This run uses the IHP SG13G2 PDK with a modified .lib file. The gates' delay, capacitance and power values were changed, so the results differ from those of the original IHP SG13G2. The other PDK files (.lef, .gds, wire RC) are unchanged.

### config.mk
export PLATFORM = ihp-sg13g2
export DESIGN_NAME = floor_call_dispatcher_flat
export DESIGN_NICKNAME = d
export VERILOG_FILES = /design/src/rtl/floor_call_if.sv /design/src/rtl/floor_call_dispatcher.sv /design/src/flat_wrapper.sv
export SDC_FILE = /design/constraint.sdc
export NUM_CORES = 1
export LEC_CHECK = 0
export BUFFER_PORTS_ARGS = -buffer_cell sg13g2_buf_1
export CORE_MARGIN = 20
export CORE_UTILIZATION = 51
export CTS_CLUSTER_SIZE = 8
export DETAILED_ROUTE_END_ITERATION = 16
export GPL_TIMING_DRIVEN = 0
export LIB_FILES = /design/modified/sg13g2_stdcell_typ_1p20V_25C.lib
export PLACE_DENSITY = 0.72
export SETUP_SLACK_MARGIN = 0.3
export SLEW_MARGIN = 20
export SYNTH_ARGS = -nofsm -noshare
export SYNTH_HDL_FRONTEND = slang
export SYNTH_SLANG_ARGS = --single-unit
export TNS_END_PERCENT = 100
### constraint.sdc
create_clock -name clk -period 2.1 [get_ports clk]
set_clock_uncertainty 0.2 [all_clocks]
set_input_delay 0.42 -clock clk [delete_from_list [all_inputs] [get_ports clk]]
set_output_delay 0.42 -clock clk [all_outputs]
set_load 0.05 [all_outputs]
### src/rtl/floor_call_if.sv
// Floor call dispatcher bus: button/floor inputs and
// request/status outputs toward the elevator core.
interface floor_call_if #(
  parameter int NUM_FLOORS = 10
);
  logic [NUM_FLOORS-1:0] btn;
  logic [3:0]            cur_floor;
  logic [NUM_FLOORS-1:0] req;
  logic [NUM_FLOORS-1:0] pending;
  logic [3:0]            target;
  logic                  target_valid;
  logic                  dir_up;

  modport master (
    output btn, cur_floor,
    input  req, pending, target, target_valid, dir_up
  );

  modport slave (
    input  btn, cur_floor,
    output req, pending, target, target_valid, dir_up
  );
endinterface

### src/rtl/floor_call_dispatcher.sv
// Latches floor calls, picks targets in SCAN order and
// drives a registered one-hot request to the elevator.
module floor_call_dispatcher #(
  parameter int NUM_FLOORS   = 10,
  parameter int DWELL_CYCLES = 4
) (
  input logic       clk,
  input logic       reset,
  floor_call_if.slave bus
);

  localparam int CW = (DWELL_CYCLES > 1) ? $clog2(DWELL_CYCLES) : 1;
  localparam logic [CW-1:0] DWELL_LAST = CW'(DWELL_CYCLES - 1);

  typedef enum logic [1:0] {IDLE, SERVE, DWELL} state_t;

  state_t                state;
  logic [NUM_FLOORS-1:0] btn_q;
  logic [NUM_FLOORS-1:0] pending;
  logic [NUM_FLOORS-1:0] req;
  logic [3:0]            target;
  logic                  target_valid;
  logic                  dir_up;
  logic [CW-1:0]         cnt;

  logic                  cur_ok;
  logic [NUM_FLOORS-1:0] cur_oh;
  logic [NUM_FLOORS-1:0] press;
  logic [NUM_FLOORS-1:0] mask;
  logic [NUM_FLOORS-1:0] take;
  logic                  reload;
  logic                  arrive;
  logic                  up_hit;
  logic                  dn_hit;
  logic [3:0]            up_f;
  logic [3:0]            dn_f;
  logic                  sel_hit;
  logic                  sel_dir;
  logic [3:0]            sel_f;
  logic                  re_hit;
  logic [3:0]            re_f;

  function automatic logic [NUM_FLOORS-1:0] onehot(
    input logic [3:0] f
  );
    return NUM_FLOORS'(1) << f;
  endfunction

  // Nearest pending floor above and below the car.
  always_comb begin
    cur_ok = int'(bus.cur_floor) < NUM_FLOORS;
    up_hit = 1'b0;
    up_f   = 4'd0;
    dn_hit = 1'b0;
    dn_f   = 4'd0;
    cur_oh = '0;
    for (int i = NUM_FLOORS - 1; i >= 0; i--) begin
      if (pending[i] && 4'(i) > bus.cur_floor) begin
        up_hit = 1'b1;
        up_f   = 4'(i);
      end
    end
    for (int i = 0; i < NUM_FLOORS; i++) begin
      cur_oh[i] = cur_ok && (bus.cur_floor == 4'(i));
      if (pending[i] && 4'(i) < bus.cur_floor) begin
        dn_hit = 1'b1;
        dn_f   = 4'(i);
      end
    end
  end

  // Press filtering, SCAN selection and retarget choice.
  always_comb begin
    press  = bus.btn & ~btn_q;
    mask   = (state == SERVE) ? '0 : cur_oh;
    take   = press & ~pending & ~mask;
    reload = (state == DWELL) && |(press & cur_oh);
    arrive = (bus.cur_floor == target);
    sel_hit = 1'b1;
    sel_dir = dir_up;
    sel_f   = bus.cur_floor;
    if (dir_up ? up_hit : dn_hit) begin
      sel_f = dir_up ? up_f : dn_f;
    end else if (dir_up ? dn_hit : up_hit) begin
      sel_f   = dir_up ? dn_f : up_f;
      sel_dir = !dir_up;
    end else if (!(|(pending & cur_oh))) begin
      sel_hit = 1'b0;
    end
    re_f   = dir_up ? up_f : dn_f;
    re_hit = dir_up ? (up_hit && up_f < target)
                    : (dn_hit && dn_f > target);
  end

  // Dispatcher state machine with registered outputs.
  always_ff @(posedge clk) begin
    if (reset) begin
      state        <= IDLE;
      btn_q        <= bus.btn;
      pending      <= '0;
      req          <= '0;
      target       <= 4'd0;
      target_valid <= 1'b0;
      dir_up       <= 1'b1;
      cnt          <= '0;
    end else begin
      btn_q   <= bus.btn;
      pending <= pending | take;
      unique case (state)
        IDLE: begin
          if (cur_ok && |pending && sel_hit) begin
            target       <= sel_f;
            dir_up       <= sel_dir;
            req          <= onehot(sel_f);
            target_valid <= 1'b1;
            state        <= SERVE;
          end
        end
        SERVE: begin
          if (arrive) begin
            pending      <= (pending | take) & ~onehot(target);
            req          <= '0;
            target_valid <= 1'b0;
            cnt          <= DWELL_LAST;
            state        <= DWELL;
          end else if (cur_ok && re_hit) begin
            target <= re_f;
            req    <= onehot(re_f);
          end
        end
        DWELL: begin
          if (reload) begin
            cnt <= DWELL_LAST;
          end else if (cnt == '0) begin
            state <= IDLE;
          end else begin
            cnt <= cnt - 1'b1;
          end
        end
        default: state <= IDLE;
      endcase
    end
  end

  assign bus.req          = req;
  assign bus.pending      = pending;
  assign bus.target       = target;
  assign bus.target_valid = target_valid;
  assign bus.dir_up       = dir_up;

endmodule

### src/flat_wrapper.sv
// flat-port wrapper written by rule: the top's interface ports become plain ports
module floor_call_dispatcher_flat 
#(
  parameter int NUM_FLOORS   = 10,
  parameter int DWELL_CYCLES = 4
)
  (clk, reset, bus_btn, bus_cur_floor, bus_req, bus_pending, bus_target, bus_target_valid, bus_dir_up);
  floor_call_if #(.NUM_FLOORS(NUM_FLOORS)) bus_i ();
  input logic clk;
  input logic reset;
  input wire logic [$bits(bus_i.btn)-1:0] bus_btn;
  input wire logic [$bits(bus_i.cur_floor)-1:0] bus_cur_floor;
  output wire logic [$bits(bus_i.req)-1:0] bus_req;
  output wire logic [$bits(bus_i.pending)-1:0] bus_pending;
  output wire logic [$bits(bus_i.target)-1:0] bus_target;
  output wire logic [$bits(bus_i.target_valid)-1:0] bus_target_valid;
  output wire logic [$bits(bus_i.dir_up)-1:0] bus_dir_up;
  assign bus_i.btn = bus_btn;
  assign bus_i.cur_floor = bus_cur_floor;
  assign bus_req = bus_i.req;
  assign bus_pending = bus_i.pending;
  assign bus_target = bus_i.target;
  assign bus_target_valid = bus_i.target_valid;
  assign bus_dir_up = bus_i.dir_up;
  floor_call_dispatcher #(.NUM_FLOORS(NUM_FLOORS), .DWELL_CYCLES(DWELL_CYCLES)) u_core (.clk(clk), .reset(reset), .bus(bus_i));
endmodule
### ihp-sg13g2_excerpts/config.mk
# Some lines of ihp-sg13g2/config.mk
# The design's config.mk overrides what is set with ?=.
export DONT_USE_CELLS += \
sg13g2_lgcp_1 \
sg13g2_sighold \
sg13g2_slgcp_1 \
sg13g2_dfrbp_2
export IO_PLACER_V ?= Metal2
export IO_PLACER_H ?= Metal3
export CORE_MARGIN ?= 17.5
export PLACE_DENSITY ?= 0.65
export MIN_ROUTING_LAYER    ?= Metal2
export MAX_ROUTING_LAYER    ?= Metal5
### ihp-sg13g2_excerpts/tech.lef
# Some lines of ihp-sg13g2/lef/sg13g2_tech.lef
LAYER Metal1
  TYPE ROUTING ;
  DIRECTION HORIZONTAL ;
  PITCH 0.42 ;
  WIDTH 0.16 ;
END Metal1
LAYER Metal2
  TYPE ROUTING ;
  DIRECTION VERTICAL ;
  PITCH 0.48 ;
  WIDTH 0.20 ;
END Metal2
LAYER Metal3
  TYPE ROUTING ;
  DIRECTION HORIZONTAL ;
  PITCH 0.42 ;
  WIDTH 0.20 ;
END Metal3
LAYER Metal4
  TYPE ROUTING ;
  DIRECTION VERTICAL ;
  PITCH 0.48 ;
  WIDTH 0.20 ;
END Metal4
LAYER Metal5
  TYPE ROUTING ;
  DIRECTION HORIZONTAL ;
  PITCH 0.42 ;
  WIDTH 0.20 ;
END Metal5
# Some lines of ihp-sg13g2/lef/sg13g2_stdcell.lef
SITE CoreSite
  CLASS CORE ;
  SIZE 0.48 BY 3.78 ;
END CoreSite
### ihp-sg13g2_excerpts/setRC.tcl
# Some lines of ihp-sg13g2/setRC.tcl
# kohm/um and pF/um, for estimates until the routed wires are extracted.
set_layer_rc -layer Metal2 -resistance 2.53519E-03 -capacitance 1.69121E-04
set_layer_rc -layer Metal3 -resistance 1.54329E-03 -capacitance 1.82832E-04
set_layer_rc -layer Metal4 -resistance 6.31424E-04 -capacitance 1.66454E-04
set_layer_rc -layer Metal5 -resistance 6.84051E-04 -capacitance 8.57431E-05
set_wire_rc -signal -resistance 2.07259E-03 -capacitance 1.73072E-04
set_wire_rc -clock -resistance 2.48603E-03 -capacitance 1.44812E-04
### ihp-sg13g2_excerpts/modified/cells.lib
/* Modified .lib (not the original IHP SG13G2 values) */
/* Excerpt of the modified library that the flow read. Cells: for some kinds of gate, the type with
   the most total area after synthesis of run 1. It also covers part of the worst setup path after
   synthesis of run 1. Some of that path's arcs have their delay table, with only the index points
   near the path's slews and loads. Of an arc's conditions, only those that set its delay on the
   path are kept. Further tables are examples, with their first few index points only. Other cells,
   attributes and tables are omitted. */
/* /design/modified/sg13g2_stdcell_typ_1p20V_25C.lib (modified) */
library (sg13g2_stdcell_typ_1p20V_25C) {
  delay_model : table_lookup;
  capacitive_load_unit (1,pf);
  leakage_power_unit : "1pW";
  time_unit : "1ns";
  voltage_unit : "1V";
  nom_voltage : 1.2;
  power_lut_template (POWER_7x7ds1) {
    variable_1 : input_transition_time;
    variable_2 : total_output_net_capacitance;
  }
  lu_table_template (TIMING_DELAY_7x7ds1) {
    variable_1 : input_net_transition;
    variable_2 : total_output_net_capacitance;
  }
  power_lut_template (passive_POWER_7x1ds1) {
    variable_1 : input_transition_time;
  }
  cell (sg13g2_a21o_1) {
    area : 12.7008;
    pin (X) {
      direction : "output";
      function : "((A1*A2)+B1)";
      timing () {
        related_pin : "A2";
        timing_sense : positive_unate;
        timing_type : combinational;
        when : "!B1";
        cell_fall (TIMING_DELAY_7x7ds1) {
          index_1 ("0.0186, 0.0966");
          index_2 ("0.001, 0.0234");
          values ( \
            "0.0653594, 0.107271", \
            "0.0856726, 0.128012" \
          );
        }
      }
    }
    pin (A1) {
      direction : "input";
      capacitance : 0.00230994;
      rise_capacitance : 0.00230348;
      fall_capacitance : 0.00231641;
    }
    pin (A2) {
      direction : "input";
      capacitance : 0.00238624;
      rise_capacitance : 0.00242368;
      fall_capacitance : 0.00234879;
    }
    pin (B1) {
      direction : "input";
      capacitance : 0.00223689;
      rise_capacitance : 0.00229157;
      fall_capacitance : 0.00218221;
    }
  }
  cell (sg13g2_a221oi_1) {
    area : 14.5152;
    cell_leakage_power : 124.706;
    pin (Y) {
      direction : "output";
      function : "!((A1*A2)+(B1*B2)+C1)";
      internal_power () {
        related_pin : "C1";
        rise_power (POWER_7x7ds1) {
          index_1 ("0.0186, 0.0966, 0.174");
          index_2 ("0.001, 0.0234, 0.039");
          values ( \
            "0.00341466, 0.00370096, 0.00370192", \
            "0.00328338, 0.00348199, 0.00351368", \
            "0.00340671, 0.00348653, 0.00345916" \
          );
        }
      }
    }
    pin (A1) {
      direction : "input";
      capacitance : 0.00252157;
      rise_capacitance : 0.00250006;
      fall_capacitance : 0.00254307;
    }
    pin (A2) {
      direction : "input";
      capacitance : 0.0025521;
      rise_capacitance : 0.00259315;
      fall_capacitance : 0.00251106;
    }
    pin (B1) {
      direction : "input";
      capacitance : 0.00248585;
      rise_capacitance : 0.00247878;
      fall_capacitance : 0.00249292;
    }
    pin (B2) {
      direction : "input";
      capacitance : 0.0025675;
      rise_capacitance : 0.00262246;
      fall_capacitance : 0.00251255;
    }
    pin (C1) {
      direction : "input";
      capacitance : 0.00242752;
      rise_capacitance : 0.00249336;
      fall_capacitance : 0.00236167;
    }
  }
  cell (sg13g2_and2_1) {
    area : 9.072;
    cell_leakage_power : 74.3094;
    pin (X) {
      direction : "output";
      function : "(A*B)";
    }
    pin (A) {
      direction : "input";
      capacitance : 0.00249171;
      rise_capacitance : 0.00249348;
      fall_capacitance : 0.00248993;
    }
    pin (B) {
      direction : "input";
      capacitance : 0.0024854;
      rise_capacitance : 0.00253771;
      fall_capacitance : 0.00243309;
    }
  }
  cell (sg13g2_and2_2) {
    area : 10.8864;
    pin (X) {
      direction : "output";
      function : "(A*B)";
      timing () {
        related_pin : "B";
        timing_sense : positive_unate;
        timing_type : combinational;
        cell_fall (TIMING_DELAY_7x7ds1) {
          index_1 ("0.0186, 0.0966");
          index_2 ("0.001, 0.0468");
          values ( \
            "0.0655574, 0.12247", \
            "0.100448, 0.158125" \
          );
        }
      }
    }
    pin (A) {
      direction : "input";
      capacitance : 0.00248787;
      rise_capacitance : 0.00249179;
      fall_capacitance : 0.00248394;
    }
    pin (B) {
      direction : "input";
      capacitance : 0.00250216;
      rise_capacitance : 0.00255918;
      fall_capacitance : 0.00244513;
    }
  }
  cell (sg13g2_buf_1) {
    area : 7.2576;
    cell_leakage_power : 83.8409;
    pin (X) {
      direction : "output";
      function : "A";
    }
    pin (A) {
      direction : "input";
      capacitance : 0.00237656;
      rise_capacitance : 0.00240737;
      fall_capacitance : 0.00234575;
    }
  }
  cell (sg13g2_buf_4) {
    area : 14.5152;
    pin (X) {
      direction : "output";
      function : "A";
      timing () {
        related_pin : "A";
        timing_sense : positive_unate;
        timing_type : combinational;
        cell_rise (TIMING_DELAY_7x7ds1) {
          index_1 ("0.0186, 0.0966");
          index_2 ("0.001, 0.0936");
          values ( \
            "0.0503125, 0.103995", \
            "0.079919, 0.134441" \
          );
        }
      }
    }
    pin (A) {
      direction : "input";
      capacitance : 0.00388726;
      rise_capacitance : 0.00405216;
      fall_capacitance : 0.00372237;
    }
  }
  cell (sg13g2_dfrbpq_1) {
    area : 48.9888;
    cell_leakage_power : 219.522;
    pin (Q) {
      direction : "output";
      function : "IQ";
      timing () {
        related_pin : "CLK";
        timing_sense : non_unate;
        timing_type : rising_edge;
        cell_rise (TIMING_DELAY_7x7ds1) {
          index_1 ("0.0186, 0.0966");
          index_2 ("0.001, 0.0234, 0.039");
          values ( \
            "0.101603, 0.144011, 0.172167", \
            "0.126024, 0.168806, 0.197037" \
          );
        }
      }
    }
    pin (CLK) {
      direction : "input";
      capacitance : 0.00290816;
      rise_capacitance : 0.00311782;
      fall_capacitance : 0.00266357;
      internal_power () {
        rise_power (passive_POWER_7x1ds1) {
          index_1 ("0.0186, 0.0966, 0.174");
          values ( \
            "0.0141399, 0.0136454, 0.0136792" \
          );
        }
      }
    }
    pin (D) {
      direction : "input";
      capacitance : 0.0014906;
      rise_capacitance : 0.00148001;
      fall_capacitance : 0.00150121;
    }
    pin (RESET_B) {
      direction : "input";
      capacitance : 0.00534099;
      rise_capacitance : 0.00535142;
      fall_capacitance : 0.0053323;
    }
    ff (IQ,IQN) {
      clear : "RESET_B'";
      clocked_on : "CLK";
      next_state : "D";
    }
  }
  cell (sg13g2_inv_1) {
    area : 5.4432;
    cell_leakage_power : 30.8716;
    pin (Y) {
      direction : "output";
      function : "!(A)";
      timing () {
        related_pin : "A";
        timing_sense : negative_unate;
        timing_type : combinational;
        cell_rise (TIMING_DELAY_7x7ds1) {
          index_1 ("0.0186, 0.0966");
          index_2 ("0.001, 0.0234");
          values ( \
            "0.0127501, 0.0526361", \
            "0.0246967, 0.078975" \
          );
        }
      }
    }
    pin (A) {
      direction : "input";
      capacitance : 0.00246601;
      rise_capacitance : 0.00251051;
      fall_capacitance : 0.00242151;
    }
  }
  cell (sg13g2_mux4_1) {
    area : 38.1024;
    cell_leakage_power : 255.736;
    pin (X) {
      direction : "output";
      function : "(A0*(!S0*!S1))+(A1*(S0*!S1))+(A2*(!S0*S1))+(A3*(S0*S1))";
      timing () {
        related_pin : "A0";
        timing_sense : positive_unate;
        timing_type : combinational;
        cell_rise (TIMING_DELAY_7x7ds1) {
          index_1 ("0.0186, 0.0966, 0.174");
          index_2 ("0.001, 0.0234, 0.039");
          values ( \
            "0.10037, 0.158538, 0.191364", \
            "0.124426, 0.182692, 0.21553", \
            "0.144542, 0.203501, 0.236354" \
          );
        }
      }
    }
    pin (A0) {
      direction : "input";
      capacitance : 0.00211462;
      rise_capacitance : 0.00214767;
      fall_capacitance : 0.00208158;
    }
    pin (A1) {
      direction : "input";
      capacitance : 0.0020974;
      rise_capacitance : 0.00212842;
      fall_capacitance : 0.00206639;
    }
    pin (A2) {
      direction : "input";
      capacitance : 0.0021136;
      rise_capacitance : 0.00214533;
      fall_capacitance : 0.00208187;
    }
    pin (A3) {
      direction : "input";
      capacitance : 0.00216054;
      rise_capacitance : 0.00219138;
      fall_capacitance : 0.00212969;
    }
    pin (S0) {
      direction : "input";
      capacitance : 0.00626907;
      rise_capacitance : 0.0074713;
      fall_capacitance : 0.00506684;
    }
    pin (S1) {
      direction : "input";
      capacitance : 0.00381372;
      rise_capacitance : 0.00385571;
      fall_capacitance : 0.00377173;
    }
  }
  cell (sg13g2_nand2_1) {
    area : 7.2576;
    cell_leakage_power : 46.31;
    pin (Y) {
      direction : "output";
      function : "!(A*B)";
    }
    pin (A) {
      direction : "input";
      capacitance : 0.0023376;
      rise_capacitance : 0.00237139;
      fall_capacitance : 0.00230382;
    }
    pin (B) {
      direction : "input";
      capacitance : 0.00241228;
      rise_capacitance : 0.00250778;
      fall_capacitance : 0.00231676;
    }
  }
  cell (sg13g2_nand4_1) {
    area : 10.8864;
    pin (Y) {
      direction : "output";
      function : "!(A*B*C*D)";
      timing () {
        related_pin : "B";
        timing_sense : negative_unate;
        timing_type : combinational;
        cell_fall (TIMING_DELAY_7x7ds1) {
          index_1 ("0.0186, 0.0966");
          index_2 ("0.001, 0.0234");
          values ( \
            "0.0754966, 0.26415", \
            "0.102931, 0.298099" \
          );
        }
      }
    }
    pin (A) {
      direction : "input";
      capacitance : 0.00232553;
      rise_capacitance : 0.002351;
      fall_capacitance : 0.00230006;
    }
    pin (B) {
      direction : "input";
      capacitance : 0.00243838;
      rise_capacitance : 0.00251665;
      fall_capacitance : 0.00236009;
    }
    pin (C) {
      direction : "input";
      capacitance : 0.00245355;
      rise_capacitance : 0.00254212;
      fall_capacitance : 0.00236497;
    }
    pin (D) {
      direction : "input";
      capacitance : 0.00242947;
      rise_capacitance : 0.00252823;
      fall_capacitance : 0.00233071;
    }
  }
  cell (sg13g2_nor2_1) {
    area : 7.2576;
    cell_leakage_power : 45.6079;
    pin (Y) {
      direction : "output";
      function : "!(A+B)";
    }
    pin (A) {
      direction : "input";
      capacitance : 0.00240214;
      rise_capacitance : 0.00237962;
      fall_capacitance : 0.00242465;
    }
    pin (B) {
      direction : "input";
      capacitance : 0.00230606;
      rise_capacitance : 0.00236429;
      fall_capacitance : 0.00224782;
    }
  }
  cell (sg13g2_nor3_1) {
    area : 9.072;
    pin (Y) {
      direction : "output";
      function : "!(A+B+C)";
      timing () {
        related_pin : "C";
        timing_sense : negative_unate;
        timing_type : combinational;
        cell_fall (TIMING_DELAY_7x7ds1) {
          index_1 ("0.0186, 0.0966");
          index_2 ("0.001, 0.0234, 0.039");
          values ( \
            "0.0202845, 0.0623109, 0.0905352", \
            "0.0403099, 0.101527, 0.132325" \
          );
        }
      }
    }
    pin (A) {
      direction : "input";
      capacitance : 0.00237867;
      rise_capacitance : 0.0023464;
      fall_capacitance : 0.00241094;
    }
    pin (B) {
      direction : "input";
      capacitance : 0.00238759;
      rise_capacitance : 0.00237999;
      fall_capacitance : 0.00239519;
    }
    pin (C) {
      direction : "input";
      capacitance : 0.00229002;
      rise_capacitance : 0.00235118;
      fall_capacitance : 0.00222886;
    }
  }
  cell (sg13g2_nor3_2) {
    area : 16.3296;
    pin (Y) {
      direction : "output";
      function : "!(A+B+C)";
      timing () {
        related_pin : "B";
        timing_sense : negative_unate;
        timing_type : combinational;
        cell_rise (TIMING_DELAY_7x7ds1) {
          index_1 ("0.0186, 0.0966");
          index_2 ("0.001, 0.0468");
          values ( \
            "0.0549929, 0.228986", \
            "0.0758571, 0.253715" \
          );
        }
      }
    }
    pin (A) {
      direction : "input";
      capacitance : 0.00455016;
      rise_capacitance : 0.00449819;
      fall_capacitance : 0.00460212;
    }
    pin (B) {
      direction : "input";
      capacitance : 0.00454392;
      rise_capacitance : 0.00454262;
      fall_capacitance : 0.00454522;
    }
    pin (C) {
      direction : "input";
      capacitance : 0.00440176;
      rise_capacitance : 0.00453709;
      fall_capacitance : 0.00426643;
    }
  }
  cell (sg13g2_o21ai_1) {
    area : 9.072;
    cell_leakage_power : 60.7872;
    pin (Y) {
      direction : "output";
      function : "!((A1+A2)*B1)";
      timing () {
        related_pin : "A1";
        timing_sense : negative_unate;
        timing_type : combinational;
        cell_rise (TIMING_DELAY_7x7ds1) {
          index_1 ("0.0186, 0.0966, 0.174");
          index_2 ("0.001, 0.0234");
          values ( \
            "0.0447838, 0.14983", \
            "0.0638834, 0.171541", \
            "0.0763023, 0.190123" \
          );
        }
      }
      internal_power () {
        related_pin : "B1";
        rise_power (POWER_7x7ds1) {
          index_1 ("0.0186, 0.0966");
          index_2 ("0.001, 0.0234");
          values ( \
            "0.00169162, 0.0022046", \
            "0.00153842, 0.00196884" \
          );
        }
      }
    }
    pin (A1) {
      direction : "input";
      capacitance : 0.00357384;
      rise_capacitance : 0.00367203;
      fall_capacitance : 0.00347566;
    }
    pin (A2) {
      direction : "input";
      capacitance : 0.00354104;
      rise_capacitance : 0.00373919;
      fall_capacitance : 0.00334288;
    }
    pin (B1) {
      direction : "input";
      capacitance : 0.00340221;
      rise_capacitance : 0.0034976;
      fall_capacitance : 0.00330682;
    }
  }
  cell (sg13g2_or2_1) {
    area : 9.072;
    cell_leakage_power : 76.9797;
    pin (X) {
      direction : "output";
      function : "(A+B)";
      timing () {
        related_pin : "A";
        timing_sense : positive_unate;
        timing_type : combinational;
        cell_rise (TIMING_DELAY_7x7ds1) {
          index_1 ("0.0186, 0.0966");
          index_2 ("0.001, 0.0234, 0.039");
          values ( \
            "0.0552394, 0.119894, 0.162459", \
            "0.0916598, 0.156827, 0.199444" \
          );
        }
      }
    }
    pin (A) {
      direction : "input";
      capacitance : 0.00207375;
      rise_capacitance : 0.00206581;
      fall_capacitance : 0.00208168;
    }
    pin (B) {
      direction : "input";
      capacitance : 0.00192958;
      rise_capacitance : 0.00197313;
      fall_capacitance : 0.00188603;
    }
  }
  cell (sg13g2_tiehi) {
    area : 7.2576;
    cell_leakage_power : 23.8071;
    pin (L_HI) {
      direction : "output";
      function : "1";
    }
  }
  cell (sg13g2_xnor2_1) {
    area : 14.5152;
    cell_leakage_power : 146.075;
    pin (Y) {
      direction : "output";
      function : "!(A^B)";
      timing () {
        related_pin : "A";
        timing_sense : non_unate;
        timing_type : combinational;
        cell_rise (TIMING_DELAY_7x7ds1) {
          index_1 ("0.0186, 0.0966, 0.174");
          index_2 ("0.001, 0.0234, 0.039");
          values ( \
            "0.0369893, 0.126762, 0.187916", \
            "0.0557177, 0.148636, 0.210038", \
            "0.0673521, 0.16753, 0.229461" \
          );
        }
      }
    }
    pin (A) {
      direction : "input";
      capacitance : 0.00522826;
      rise_capacitance : 0.00525913;
      fall_capacitance : 0.0051974;
    }
    pin (B) {
      direction : "input";
      capacitance : 0.00473213;
      rise_capacitance : 0.00475194;
      fall_capacitance : 0.00471232;
    }
  }
}
The following results are with the modified .lib, not the original.
### The excerpt's cells in the synthesized netlist of run 1

Cells by type:

| cell type | count | total area (µm²) |
|---|---|---|
| dfrbpq_1 | 40 | 1959.6 |
| a221oi_1 | 29 | 420.9 |
| o21ai_1 | 37 | 335.7 |
| nor2_1 | 34 | 246.8 |
| nor3_2 | 12 | 196.0 |
| nand2_1 | 23 | 166.9 |
| a21o_1 | 11 | 139.7 |
| nor3_1 | 15 | 136.1 |
| inv_1 | 23 | 125.2 |
| buf_1 | 17 | 123.4 |
| buf_4 | 8 | 116.1 |
| or2_1 | 11 | 99.8 |
| and2_1 | 10 | 90.7 |
| mux4_1 | 2 | 76.2 |
| xnor2_1 | 4 | 58.1 |
| nand4_1 | 4 | 43.5 |
| and2_2 | 1 | 10.9 |
| tiehi | 1 | 7.3 |
| other types (17) | 133 | 1407.7 |
| all cells | 415 | 5760.4 |

### Worst setup path after synthesis of run 1, arc by arc

OpenSTA, ideal clock, no wires.

| start of the path | value |
|---|---|
| kind | input to register |
| input arrival | 0.4200 ns |

Arcs:

| cell type | pins | edges | slew at the input (ns) | fanout | output load (pF) | arc delay (ns) | output arrival (ns) |
|---|---|---|---|---|---|---|---|
| buf_16 | A -> X | rise -> rise | 0.0000 | 10 | 0.0312 | 0.0376 | 0.4576 |
| or2_1 | A -> X | rise -> rise | 0.0148 | 1 | 0.0040 | 0.0623 | 0.5199 |
| buf_4 | A -> X | rise -> rise | 0.0269 | 6 | 0.0197 | 0.0643 | 0.5842 |
| nand4_1 | B -> Y | rise -> fall | 0.0264 | 1 | 0.0037 | 0.1012 | 0.6855 |
| buf_4 | A -> X | fall -> fall | 0.0848 | 6 | 0.0176 | 0.0752 | 0.7606 |
| and4_1 | C -> X | fall -> fall | 0.0217 | 1 | 0.0037 | 0.0719 | 0.8325 |
| buf_4 | A -> X | fall -> fall | 0.0233 | 6 | 0.0140 | 0.0524 | 0.8848 |
| a21o_1 | A2 -> X | fall -> fall | 0.0185 | 2 | 0.0050 | 0.0728 | 0.9576 |
| and2_2 | B -> X | fall -> fall | 0.0219 | 2 | 0.0062 | 0.0735 | 1.0312 |
| or3_1 | C -> X | fall -> fall | 0.0233 | 1 | 0.0037 | 0.1210 | 1.1521 |
| buf_4 | A -> X | fall -> fall | 0.0357 | 4 | 0.0099 | 0.0546 | 1.2067 |
| nor4_1 | A -> Y | fall -> rise | 0.0166 | 1 | 0.0024 | 0.1116 | 1.3183 |
| nor3_1 | C -> Y | rise -> fall | 0.0899 | 1 | 0.0046 | 0.0480 | 1.3663 |
| nor3_2 | B -> Y | fall -> rise | 0.0314 | 1 | 0.0015 | 0.0602 | 1.4266 |

| end of the path | value |
|---|---|
| arrival | 1.4266 ns |
| data required time | 1.8200 ns |
| path slack | 0.3934 ns |

The following results are with the modified .lib, not the original.
==> metrics.md, run 1 <==
| Metric | Value |
|---|---|
| Worst-path maximum fanout | `8` |
| RSZ-0062 raised after global routing | `yes` |
| CTS Buf Count | `9` |
| Yosys top cell area share | `34.0%` |
| HP Class | `flip-flop to flip-flop` |
| Hold Slack | `1.80 ps` |
| R2R Setup Slk | `between 400 and 500 ps` |
| Arrival @ worst endpoint | `1690 ps` |
| Metal4 routed WL | `roughly 1400 um` |
| Crit path max-delay family | `buffers and inverters` |
| Yosys reg bits | `40` |
| Crit-path most repeated cell | `buf_1` |
| Max incr delay on CP | `roughly 130 ps` |
| Antenna Nets Post-Route | `0` |
| Critical-path top delay cell | `nand3_1` |
| Crit path capture | `u_core.bus.req[4]` |
| Cell taking the most area after synthesis | `dfrbpq_1` |
| Cell variety after synth | `35` |
| CP Class | `input port to flip-flop` |
| Pleak | `129 nW` |
| Status | `completed` |
| Initial Util | `between 50% and 60%` |
| R2R cell count | `13` |
| CP startpoint kind | `input port` |
| Power Density | `397 mW/mm2` |
| Slew HR | `92.5%` |
| Router iterations before antenna repair | `5` |
| CTS sink cnt | `40` |
| CP Capture Type | `flip-flop` |
| Fmax | `about 550 MHz` |
| GRT Util Overall | `slightly below 9%` |
| Min Tclk post-route | `1820 ps` |
| Worst Min Path Start | `u_core.bus.req[8]` |
| Worst-Margin Slew | `about 190 ps` |
| Max Root-Sink Buffers | `2` |
| # diodes | `0` |
| Vias in the first global route | `3473` |
| Worst-Skew Late Latency | `160 ps` |
| Gpl congestion | `around 0.48` |
| First-pass GRT wire length | `about 22000 um` |
| Post-DP Area | `between 0.006 and 0.007 mm2` |
| Max-fanout violation count | `0` |
| HPWL after DPL | `10900 um` |
| Syn Inst Count | `415` |
| DRT iter0 DRCs | `327` |
| Die ar. | `0.0214 mm2` |
| Total wire length | `14600 um` |
| Layout Nets | `577` |
| Syn avg cell area | `13.9 um2` |
| Max-slew violations | `0` |
| CP bufs+invs | `13` |
| WP depth | `21` |
| Clk root buf | `buf_4` |
| IO buf count | `39` |
| Layout cell share with drive strength beyond 1 | `15.0%` |
| Die height | `between 100 and 150 um` |
| GRT Residual Overflow | `0` |
| Worst VDD drop | `6200 uV` |
| Crit path cell chain | `buf_16 > buf_16 > buf_16 > buf_16 > buf_16 > nor2b_2 > a21o_1 > a221oi_1 > buf_1 > buf_1 > buf_1 > buf_1 > buf_1 > buf_1 > buf_1 > a22oi_1 > o21ai_1 > buf_1 > nor3_2 > nand3_1 > a221oi_1` |
| Final Hold Fails | `0` |
| TritonCTS clock tree | `built` |
| Metal2 wire length | `6600 um` |
| Pin count of the biggest net entering global routing | `9` |
| Htree depth | `3` |
| Row count | `27` |
| Register area share after synthesis | `34.0%` |
| Crit share post-route | `86.5%` |
| Max cap viols | `0` |
| Routed wl Metal3 | `6510 um` |
| Worst Path Required | `1970 ps` |
| Synth top area cells | `dfrbpq_1, a221oi_1, o21ai_1, a21oi_1, nor2_1` |
| Remaining DRCs | `0` |
| Synthesized cell area | `between 0.005 and 0.006 mm2` |
| Die X | `146 um` |
| RR Startpoint | `u_core.bus.pending[8]` |
| CP Launch Point | `bus_cur_floor[1]` |
| Final Cell Area | `0.00725 mm2` |
| Tap cell count | `0` |
| Clock slew at reported path FFs | `about 30 ps` |
| Top Metal Used | `Metal5` |
| Vias per cell | `6.45` |
| RR Endpoint | `u_core.bus.req[5]` |
| Initial antenna violation count | `0` |
| Area growth syn-to-layout | `25.9%` |
| Per-cell routed wire length | `approximately 26 um` |
| Via count | `3605` |
| I/O pins | `between 40 and 50` |
| Total core area | `0.0108 mm2` |
| Final setup viols | `0` |
| Synth Warn # | `1` |
sequential cells by signal, indices dropped and copies added, names as in the netlist:
| signal | flops |
|---|---|
| u_core.bus.pending | 10 |
| u_core.bus.req | 10 |
| u_core.btn_q | 10 |
| u_core.cnt | 2 |
| u_core.bus.target | 4 |
| u_core.bus.dir_up | 1 |
| u_core.state | 2 |
| u_core.bus.target_valid | 1 |
worst min-delay path, cell delays in order, from the launching register on:
cell      delay (ps)
dfrbpq_1         120
nor2b_2           40
nor3_2            20
layout make-up:
cell class	instances	area, um2
Inverter	23	129
Multi-Input combinational cell	313	3310
Clock buffer	9	131
Sequential cell	40	1960
Buffer	38	475
Timing Repair Buffer	96	960
Tie cell	40	290
Fill cell	560	3570
per-layer routing:
layer	global-route usage, %	vias to the layer above
Metal1	-	1753
Metal2	21.2	1613
Metal3	14.7	229
Metal4	0.690	10
Metal5	0.0496	-
report_power, final:
part	total, mW	switching (mW)	internal (mW)
registers	1.53	0.0486	1.48
logic	0.986	0.577	0.410
clock network	0.360	0.184	0.175
layout by cell type (no fill, tap or decap), drive strengths merged, types with 11 or more instances in the layout:
| cell | count |
|---|---|
| nor2 | 34 |
| or2 | 11 |
| dfrbpq | 40 |
| a21oi | 35 |
| nand2b | 13 |
| nor3 | 27 |
| a21o | 11 |
| o21ai | 37 |
| inv | 23 |
| buf | 139 |
| nand3 | 12 |
| tiehi | 40 |
| nor2b | 27 |
| and2 | 11 |
| a221oi | 29 |
| nand2 | 27 |
Yosys cell counts (all sizes together):
cell    instances
a21o           11
a21oi          35
a221oi         29
a22oi           8
and2           11
and3            2
and4            3
buf            38
dfrbpq         40
inv            23
mux4            2
nand2          27
nand2b         13
nand3          12
nand3b          5
nand4           4
nor2           34
nor2b          27
nor3           27
nor4            5
o21ai          37
or2            11
or3             6
tiehi           1
xnor2           4
how the worst min path moves through the flow:
stage,end,cells past startpoint
floorplan,u_core.cnt[1],2
global placement,u_core.cnt[1],2
detailed placement,u_core.bus.req[4],2
CTS,u_core.bus.target_valid,2
global route,u_core.bus.req[8],2
finish,u_core.bus.req[8],2
cells by family (layout without fill, tap and decap cells):
logic type | Yosys count | in the layout | share of synthesized area [%]
XOR/XNOR | 4 | 4 | 1.01
other | 1 | 40 | 0.126
buffers and inverters | 61 | 166 | 9.89
multiplexers | 2 | 2 | 1.32
AO/OA/AOI/OAI | 120 | 120 | 22.7
flip-flops | 40 | 40 | 34.0
AND/OR/NAND/NOR | 187 | 187 | 31.0
metrics by stage:
stage / worst slack, ps / cells / util (%) / total power, mW / setup TNS, ps
after floorplan: 393 / 454 / - / 2.15 / 0
after global placement: 168 / 493 / 58.4 / 2.34 / 0
after detailed placement: -156 / 513 / 59.8 / 2.38 / -1390
after CTS: 295 / 538 / 63.2 / 2.80 / 0
after global routing: 241 / 559 / 67.0 / 3.00 / 0
final: 284 / 559 / 67.0 / 2.88 / 0
what timing repair did:
action,CTS,global route
gates resized for setup,19,34
setup buffers,12,21
endpoints found under the hold margin,4,0
endpoints found under the setup margin,14,14
hold buffers,4,0
pin swaps,10,35
Note: power is estimated with default switching activity, not from simulation.
==> run 2, diff against run 1 <==
==> constraint.sdc (replaced) <==
create_clock -name clk -period 2.1 [get_ports clk]
set_clock_uncertainty 0.2 [all_clocks]
set_input_delay 0.315 -clock clk [delete_from_list [all_inputs] [get_ports clk]]
set_output_delay 0.315 -clock clk [all_outputs]
set_load 0.05 [all_outputs]
The following results are with the modified .lib, not the original.
==> metrics.md, run 2 (synthesis gave the netlist of run 1 again) <==
| Metric | Value |
|---|---|
| Sequential Power Share | `54.4% (was 53.2%)` |
| Non-filler cells, final | `536 (was 559)` |
| Net switching power | `787 uW (was 809 uW)` |
| Vias in the first global route | `3444 (was 3473)` |
| GRT Util Overall | `8.88% (was 8.95%)` |
| IO buf count | `39 (unchanged)` |
| P_int | `2.02 mW (was 2.07 mW)` |
| Crit share post-route | `83.7% (was 86.5%)` |
| Max-slew violations | `0 (unchanged)` |
| R2R cell count | `13 (unchanged)` |
| Crit path max-delay family | `buffers and inverters (unchanged)` |
| CTS sink cnt | `40 (unchanged)` |
| Max cap viols | `0 (unchanged)` |
| Status | `complete, but fails checks (was completed)` |
| GRT Residual Overflow | `0 (unchanged)` |
| Worst Path Required | `1960 ps (was 1970 ps)` |
| Worst Min Path Start | `u_core.bus.req[3] (was u_core.bus.req[8])` |
| Fmax | `569 MHz (was 551 MHz)` |
| Via count | `3452 (was 3605)` |
| Final Hold Fails | `2 (was 0)` |
| Area growth syn-to-layout | `18.7% (was 25.9%)` |
| Per-cell routed wire length | `26.1 um (about the same)` |
| Arrival @ worst endpoint | `1620 ps (was 1690 ps)` |
| DRT iter0 DRCs | `251 (was 327)` |
| Htree depth | `3 (unchanged)` |
| Logic pwr share | `32.8% (was 34.3%)` |
| Final Cell Area | `0.00684 mm2 (was 0.00725 mm2)` |
| Post-DP Area | `0.00647 mm2 (unchanged)` |
| CP Capture Type | `flip-flop (unchanged)` |
| Pin count of the biggest net entering global routing | `9 (unchanged)` |
| HP Class | `flip-flop to flip-flop (unchanged)` |
| I/O pins | `42 (unchanged)` |
| Pre-CTS setup slack | `-51.1 ps (was -156 ps)` |
| Commonest non-fill, non-tap cell in the layout | `buf_1 (unchanged)` |
| Fillers | `591 (was 560)` |
| Die X | `146 um (unchanged)` |
| Failing checks | `negative hold slack` |
| Vias per cell | `6.44 (was 6.45)` |
| Hold path depth | `2 (unchanged)` |
| Total core area | `0.0108 mm2 (unchanged)` |
| CP bufs+invs | `10 (was 13)` |
| Crit path cell chain | `buf_8 > buf_2 > buf_4 > buf_4 > inv_1 > buf_2 > a221oi_1 > buf_2 > buf_2 > nand2_2 > nand4_1 > a21oi_1 > a221oi_1 > buf_4 > buf_4 > a21oi_1 > a221oi_1 (was buf_16 > buf_16 > buf_16 > buf_16 > buf_16 > nor2b_2 > a21o_1 > a221oi_1 > buf_1 > buf_1 > buf_1 > buf_1 > buf_1 > buf_1 > buf_1 > a22oi_1 > o21ai_1 > buf_1 > nor3_2 > nand3_1 > a221oi_1)` |
| First-pass GRT wire length | `21800 um (was 22000 um)` |
| # diodes | `0 (unchanged)` |
| Clock slew at reported path FFs | `30 ps (about the same)` |
| Worst-path maximum fanout | `8 (unchanged)` |
| WP depth | `17 (was 21)` |
| Placed cells | `513 (unchanged)` |
| Row count | `27 (unchanged)` |
| Die height | `146 um (unchanged)` |
| Worst VDD drop | `6280 uV (was 6200 uV)` |
| Layout cell share with drive strength beyond 1 | `12.7% (was 15.0%)` |
| Worst-Skew Late Latency | `160 ps (about the same)` |
| Antenna Nets Post-Route | `0 (unchanged)` |
| Power Density | `411 mW/mm2 (was 397 mW/mm2)` |
| Worst-Margin Slew | `191 ps (was 187 ps)` |
| Min Tclk post-route | `1760 ps (was 1820 ps)` |
| TritonCTS clock tree | `built (unchanged)` |
| Max-fanout violation count | `0 (unchanged)` |
| Slew HR | `92.4% (was 92.5%)` |
| Critical-path top delay cell | `a221oi_1 (was nand3_1)` |
| Initial antenna violation count | `0 (unchanged)` |
| Biggest regs | `u_core.btn_q (10), u_core.bus.pending (10), u_core.bus.req (10) (unchanged)` |
| Power Total | `2.81 mW (was 2.88 mW)` |
| Pleak | `133 nW (was 129 nW)` |
| R2R Setup Slk | `420 ps (was 490 ps)` |
| Clk root buf | `buf_4 (unchanged)` |
| Tap cell count | `0 (unchanged)` |
| Final setup margin | `343 ps (was 284 ps)` |
| Remaining DRCs | `0 (unchanged)` |
| Max incr delay on CP | `120 ps (was 130 ps)` |
| Fin util | `63.1% (was 67.0%)` |
| CTS Buf Count | `9 (unchanged)` |
| RR Startpoint | `u_core.bus.pending[8] (unchanged)` |
| HPWL after DPL | `10900 um (unchanged)` |
| Sw Ratio | `28.0% (was 28.1%)` |
| CP Class | `input port to flip-flop (unchanged)` |
| Initial Util | `53.2% (unchanged)` |
| Die ar. | `0.0214 mm2 (unchanged)` |
| CP startpoint kind | `input port (unchanged)` |
| Final setup viols | `0 (unchanged)` |
| Clock Power Share | `12.8% (was 12.5%)` |
| Total wire length | `14000 um (was 14600 um)` |
| RSZ-0062 raised after global routing | `yes (unchanged)` |
| Gpl congestion | `0.476 (unchanged)` |
| Max Root-Sink Buffers | `2 (unchanged)` |
| Router iterations before antenna repair | `4 (was 5)` |
| Hold Slack | `-1.58 ps (was 1.80 ps)` |
| Most frequent cells in the layout | `buf_1, dfrbpq_1, tiehi (unchanged)` |
| Layout Nets | `554 (was 577)` |
| CP Launch Point | `bus_cur_floor[3] (was bus_cur_floor[1])` |
## run 2: cell count changes in the layout (fill, tap and decap cells not counted), sizes merged
| cell | previous run | this run |
|---|---|---|
| buf | 139 | 116 |
## run 2: path summary, 6_finish.rpt
check                 endpoint
min          u_core.bus.req[3]
min reg2reg  u_core.bus.req[3]
max reg2reg  u_core.bus.req[5]
max          u_core.bus.req[5]
## run 2: routing by layer
layer,share of wire [%],wire length (um),GRT usage [%]
Metal2,46,6480,20.9
Metal3,45,6300,14.6
Metal4,7.6,1060,0.711
Metal5,1.0,145,0.116
## run 2: cell type report
class                   count  area (um2)  area share (%)
plain buffers              38         454            6.63
flip-flops and latches     40        1960            28.7
clock buffers               9         131            1.91
tie cells                  40         290            4.25
multi-input cells         313        3250            47.5
inverters                  23         127            1.86
repair buffers             73         628            9.18
## run 2: power by group through the flow
stage,clock network [mW],registers (mW),logic (mW)
2_1_floorplan,0,1.66,0.485
3_3_place_gp,0,1.54,0.804
3_5_place_dp,0,1.54,0.836
4_1_cts,0.373,1.53,0.868
5_1_grt,0.404,1.54,0.989
6_report,0.360,1.53,0.920
## run 2: what timing repair did
| action | 4_1_cts | 5_1_grt |
|---|---|---|
| pin swaps | 3 | 6 |
| hold buffers | 4 | 0 |
| setup buffers | 2 | 8 |
| endpoints found under the setup margin | 14 | 10 |
| gates resized for setup | 8 | 16 |
| endpoints found under the hold margin | 4 | 0 |
## run 2: metrics by stage
step | hold WS (ps) | TNS, ps
floorplan | -24.1 | 0
global placement | -15.2 | 0
detailed placement | -15.3 | -404
CTS | 10.3 | 0
global route | 2.33 | 0
finish | -1.58 | 0
## run 2: worst reg2reg max path, delay by kind of cell, from the launching register on
kind,cells,stage delay (ps)
buffers and inverters,4,310
AND/OR/NAND/NOR,6,660
AO/OA/AOI/OAI,3,240
flip-flops,1,160
==> run 3, diff against run 2 <==
Settings changed: PLACE_DENSITY 0.72 to 0.75.
Clock period 2.1 ns to 1.6 ns, I/O delays scaled along.
The following results are with the modified .lib, not the original.
==> metrics.md, run 3 (synthesis gave the netlist of run 1 again) <==
| Metric | Value |
|---|---|
| TritonCTS clock tree | `built (unchanged)` |
| IO buf count | `39 (unchanged)` |
| Initial antenna violation count | `0 (unchanged)` |
| Clock slew at reported path FFs | `30 ps (about the same)` |
| Status | `complete, but fails checks (unchanged)` |
| Max incr delay on CP | `190 ps (was 120 ps)` |
| Hold Slack | `-4.05 ps (was -1.58 ps)` |
| Clk root buf | `buf_4 (unchanged)` |
| Worst VDD drop | `5240 uV (was 6280 uV)` |
| DRT iter0 DRCs | `303 (was 251)` |
| Initial Util | `53.2% (unchanged)` |
| Pleak | `124 nW (was 133 nW)` |
| Vias per cell | `6.29 (was 6.44)` |
| Post-DP Area | `0.00656 mm2 (was 0.00647 mm2)` |
| Final Hold Fails | `1 (was 2)` |
| # diodes | `0 (unchanged)` |
| Layout Nets | `616 (was 554)` |
| R2R Setup Slk | `30 ps (was 420 ps)` |
| HPWL after DPL | `10900 um (about the same)` |
| Layout cell share with drive strength beyond 1 | `21.2% (was 12.7%)` |
| CTS Buf Count | `9 (unchanged)` |
| Fmax | `around 620 MHz` |
| Worst-path maximum fanout | `6 (was 8)` |
| Biggest regs | `u_core.btn_q (10), u_core.bus.pending (10), u_core.bus.req (10) (unchanged)` |
| Critical-path top delay cell | `nand3b_1 (was a221oi_1)` |
| Worst-Margin Slew | `181 ps (was 191 ps)` |
| Power Total | `3.98 mW (was 2.81 mW)` |
| CP Class | `input port to flip-flop (unchanged)` |
| Via count | `3802 (was 3452)` |
| Commonest non-fill, non-tap cell in the layout | `buf_1 (unchanged)` |
| Tap cell count | `0 (unchanged)` |
| CP Capture Type | `flip-flop (unchanged)` |
| I/O pins | `42 (unchanged)` |
| Max Root-Sink Buffers | `2 (unchanged)` |
| Die ar. | `0.0214 mm2 (unchanged)` |
| Worst Path Required | `1480 ps (was 1960 ps)` |
| Row count | `27 (unchanged)` |
| Crit path max-delay family | `buffers and inverters (unchanged)` |
| HP Class | `flip-flop to flip-flop (unchanged)` |
| Final setup viols | `2 (was 0)` |
| Crit share post-route | `101%` |
| Worst-Skew Late Latency | `160 ps (about the same)` |
| GRT Residual Overflow | `0 (unchanged)` |
| Vias in the first global route | `3713 (was 3444)` |
| Die X | `146 um (unchanged)` |
| Router iterations before antenna repair | `5 (was 4)` |
| Gpl congestion | `0.487 (was 0.476)` |
| Slew HR | `92.8% (was 92.4%)` |
| Pre-CTS setup slack | `-475 ps (was -51.1 ps)` |
| Htree depth | `3 (unchanged)` |
| Most frequent cells in the layout | `buf_1, tiehi, o21ai_1 (was buf_1, dfrbpq_1, tiehi)` |
| Total wire length | `15300 um (was 14000 um)` |
| CP bufs+invs | `11 (was 10)` |
| CTS sink cnt | `40 (unchanged)` |
| CP startpoint kind | `input port (unchanged)` |
| Area growth syn-to-layout | `37.8% (was 18.7%)` |
| Min Tclk post-route | `around 1600 ps` |
| Total core area | `0.0108 mm2 (unchanged)` |
| Crit path cell chain | `buf_16 > buf_16 > buf_16 > buf_2 > nor3_2 > buf_2 > a221oi_1 > buf_1 > buf_1 > buf_1 > buf_1 > buf_1 > a22oi_1 > o21ai_1 > nand3b_1 > buf_1 > nor3_1 > nor3_1 > nor3_2 (was buf_8 > buf_2 > buf_4 > buf_4 > inv_1 > buf_2 > a221oi_1 > buf_2 > buf_2 > nand2_2 > nand4_1 > a21oi_1 > a221oi_1 > buf_4 > buf_4 > a21oi_1 > a221oi_1)` |
| Final Cell Area | `0.00794 mm2 (was 0.00684 mm2)` |
| Per-cell routed wire length | `25.4 um (was 26.1 um)` |
| Crit-path most repeated cell | `buf_1` |
| GRT Util Overall | `9.50% (was 8.88%)` |
| RSZ-0062 raised after global routing | `yes (unchanged)` |
| Power Density | `501 mW/mm2 (was 411 mW/mm2)` |
| First-pass GRT wire length | `23500 um (was 21800 um)` |
| Max-slew violations | `0 (unchanged)` |
| Die height | `146 um (unchanged)` |
| Pin count of the biggest net entering global routing | `9 (unchanged)` |
| Final setup margin | `-13.7 ps (was 343 ps)` |
| Remaining DRCs | `0 (unchanged)` |
| Antenna Nets Post-Route | `0 (unchanged)` |
| Arrival @ worst endpoint | `1490 ps (was 1620 ps)` |
| Max cap viols | `0 (unchanged)` |
| Max-fanout violation count | `0 (unchanged)` |
| Failing checks | `negative hold slack, negative setup slack (was negative hold slack)` |
[run 3: cell count changes in the layout (fill, tap and decap cells not counted), moves of 7 or more]
cell and change:
nor3_2 +7, buf_1 +34, buf_2 +13, nor2b_2 +11
nor2b_1 -11, dlygate4sd3_1 +12, nor3_1 -7
[run 3: through the flow]
step / util (%) / hold slack [ps] / std cells / TNS [ps]
3_5_place_dp: 60.6 / -11.4 / 513 / -6260
6_report: 73.3 / -4.05 / 604 / -21.5
2_1_floorplan: - / -24.1 / 454 / 0
4_1_cts: 71.0 / 0.520 / 587 / 0
5_1_grt: 73.3 / 10.8 / 604 / -149
3_3_place_gp: 59.3 / -16.0 / 493 / -1290
[run 3: final cells by class]
| cell class | count | area, um2 |
|---|---|---|
| Tie cell | 40 | 290 |
| Inverter | 23 | 132 |
| Fill cell | 494 | 2890 |
| Timing Repair Buffer | 135 | 1430 |
| Sequential cell | 40 | 1970 |
| Multi-Input combinational cell | 313 | 3400 |
| Clock buffer | 15 | 174 |
| Buffer | 38 | 543 |
[run 3: worst paths after layout]
| kind | start | end | cells past startpoint |
|---|---|---|---|
| max | bus_cur_floor[1] | u_core.bus.req[1] | 19 |
| min reg2reg | u_core.bus.req[5] | u_core.bus.req[5] | 2 |
| max reg2reg | u_core.bus.pending[7] | u_core.bus.req[1] | 14 |
| min | u_core.bus.req[5] | u_core.bus.req[5] | 2 |
[run 3: repair_timing]
item,in CTS,in global routing
gates resized for setup,61,29
setup buffers,43,17
hold endpoints to repair,16,0
setup endpoints to repair,29,27
hold buffers,16,0
pin swaps,30,21
[run 3: power breakdown]
part | internal [mW] | switching (mW) | total, mW
Combinational | 0.640 | 0.795 | 1.43
Sequential | 1.95 | 0.0624 | 2.01
Clock | 0.277 | 0.255 | 0.532
Total | 2.87 | 1.11 | 3.98
[run 3: tightest hold or removal path: cells and delay by family (launching register included)]
kind                   cells  cell delay (ps)
DFF                        1              110
AOI/OAI and AO/OA          1               40
buffers and inverters      1               20
[run 3: per-layer routing]
metal   wire, um  GRT usage, %  share of wire, %  vias to the layer above
Metal5       107             0              0.70                        -
Metal4      1380         0.603               9.0                       16
Metal3      6610          15.5                43                      265
Metal2      7240          22.9                47                     1682
Metal1         -             -                 -                     1839
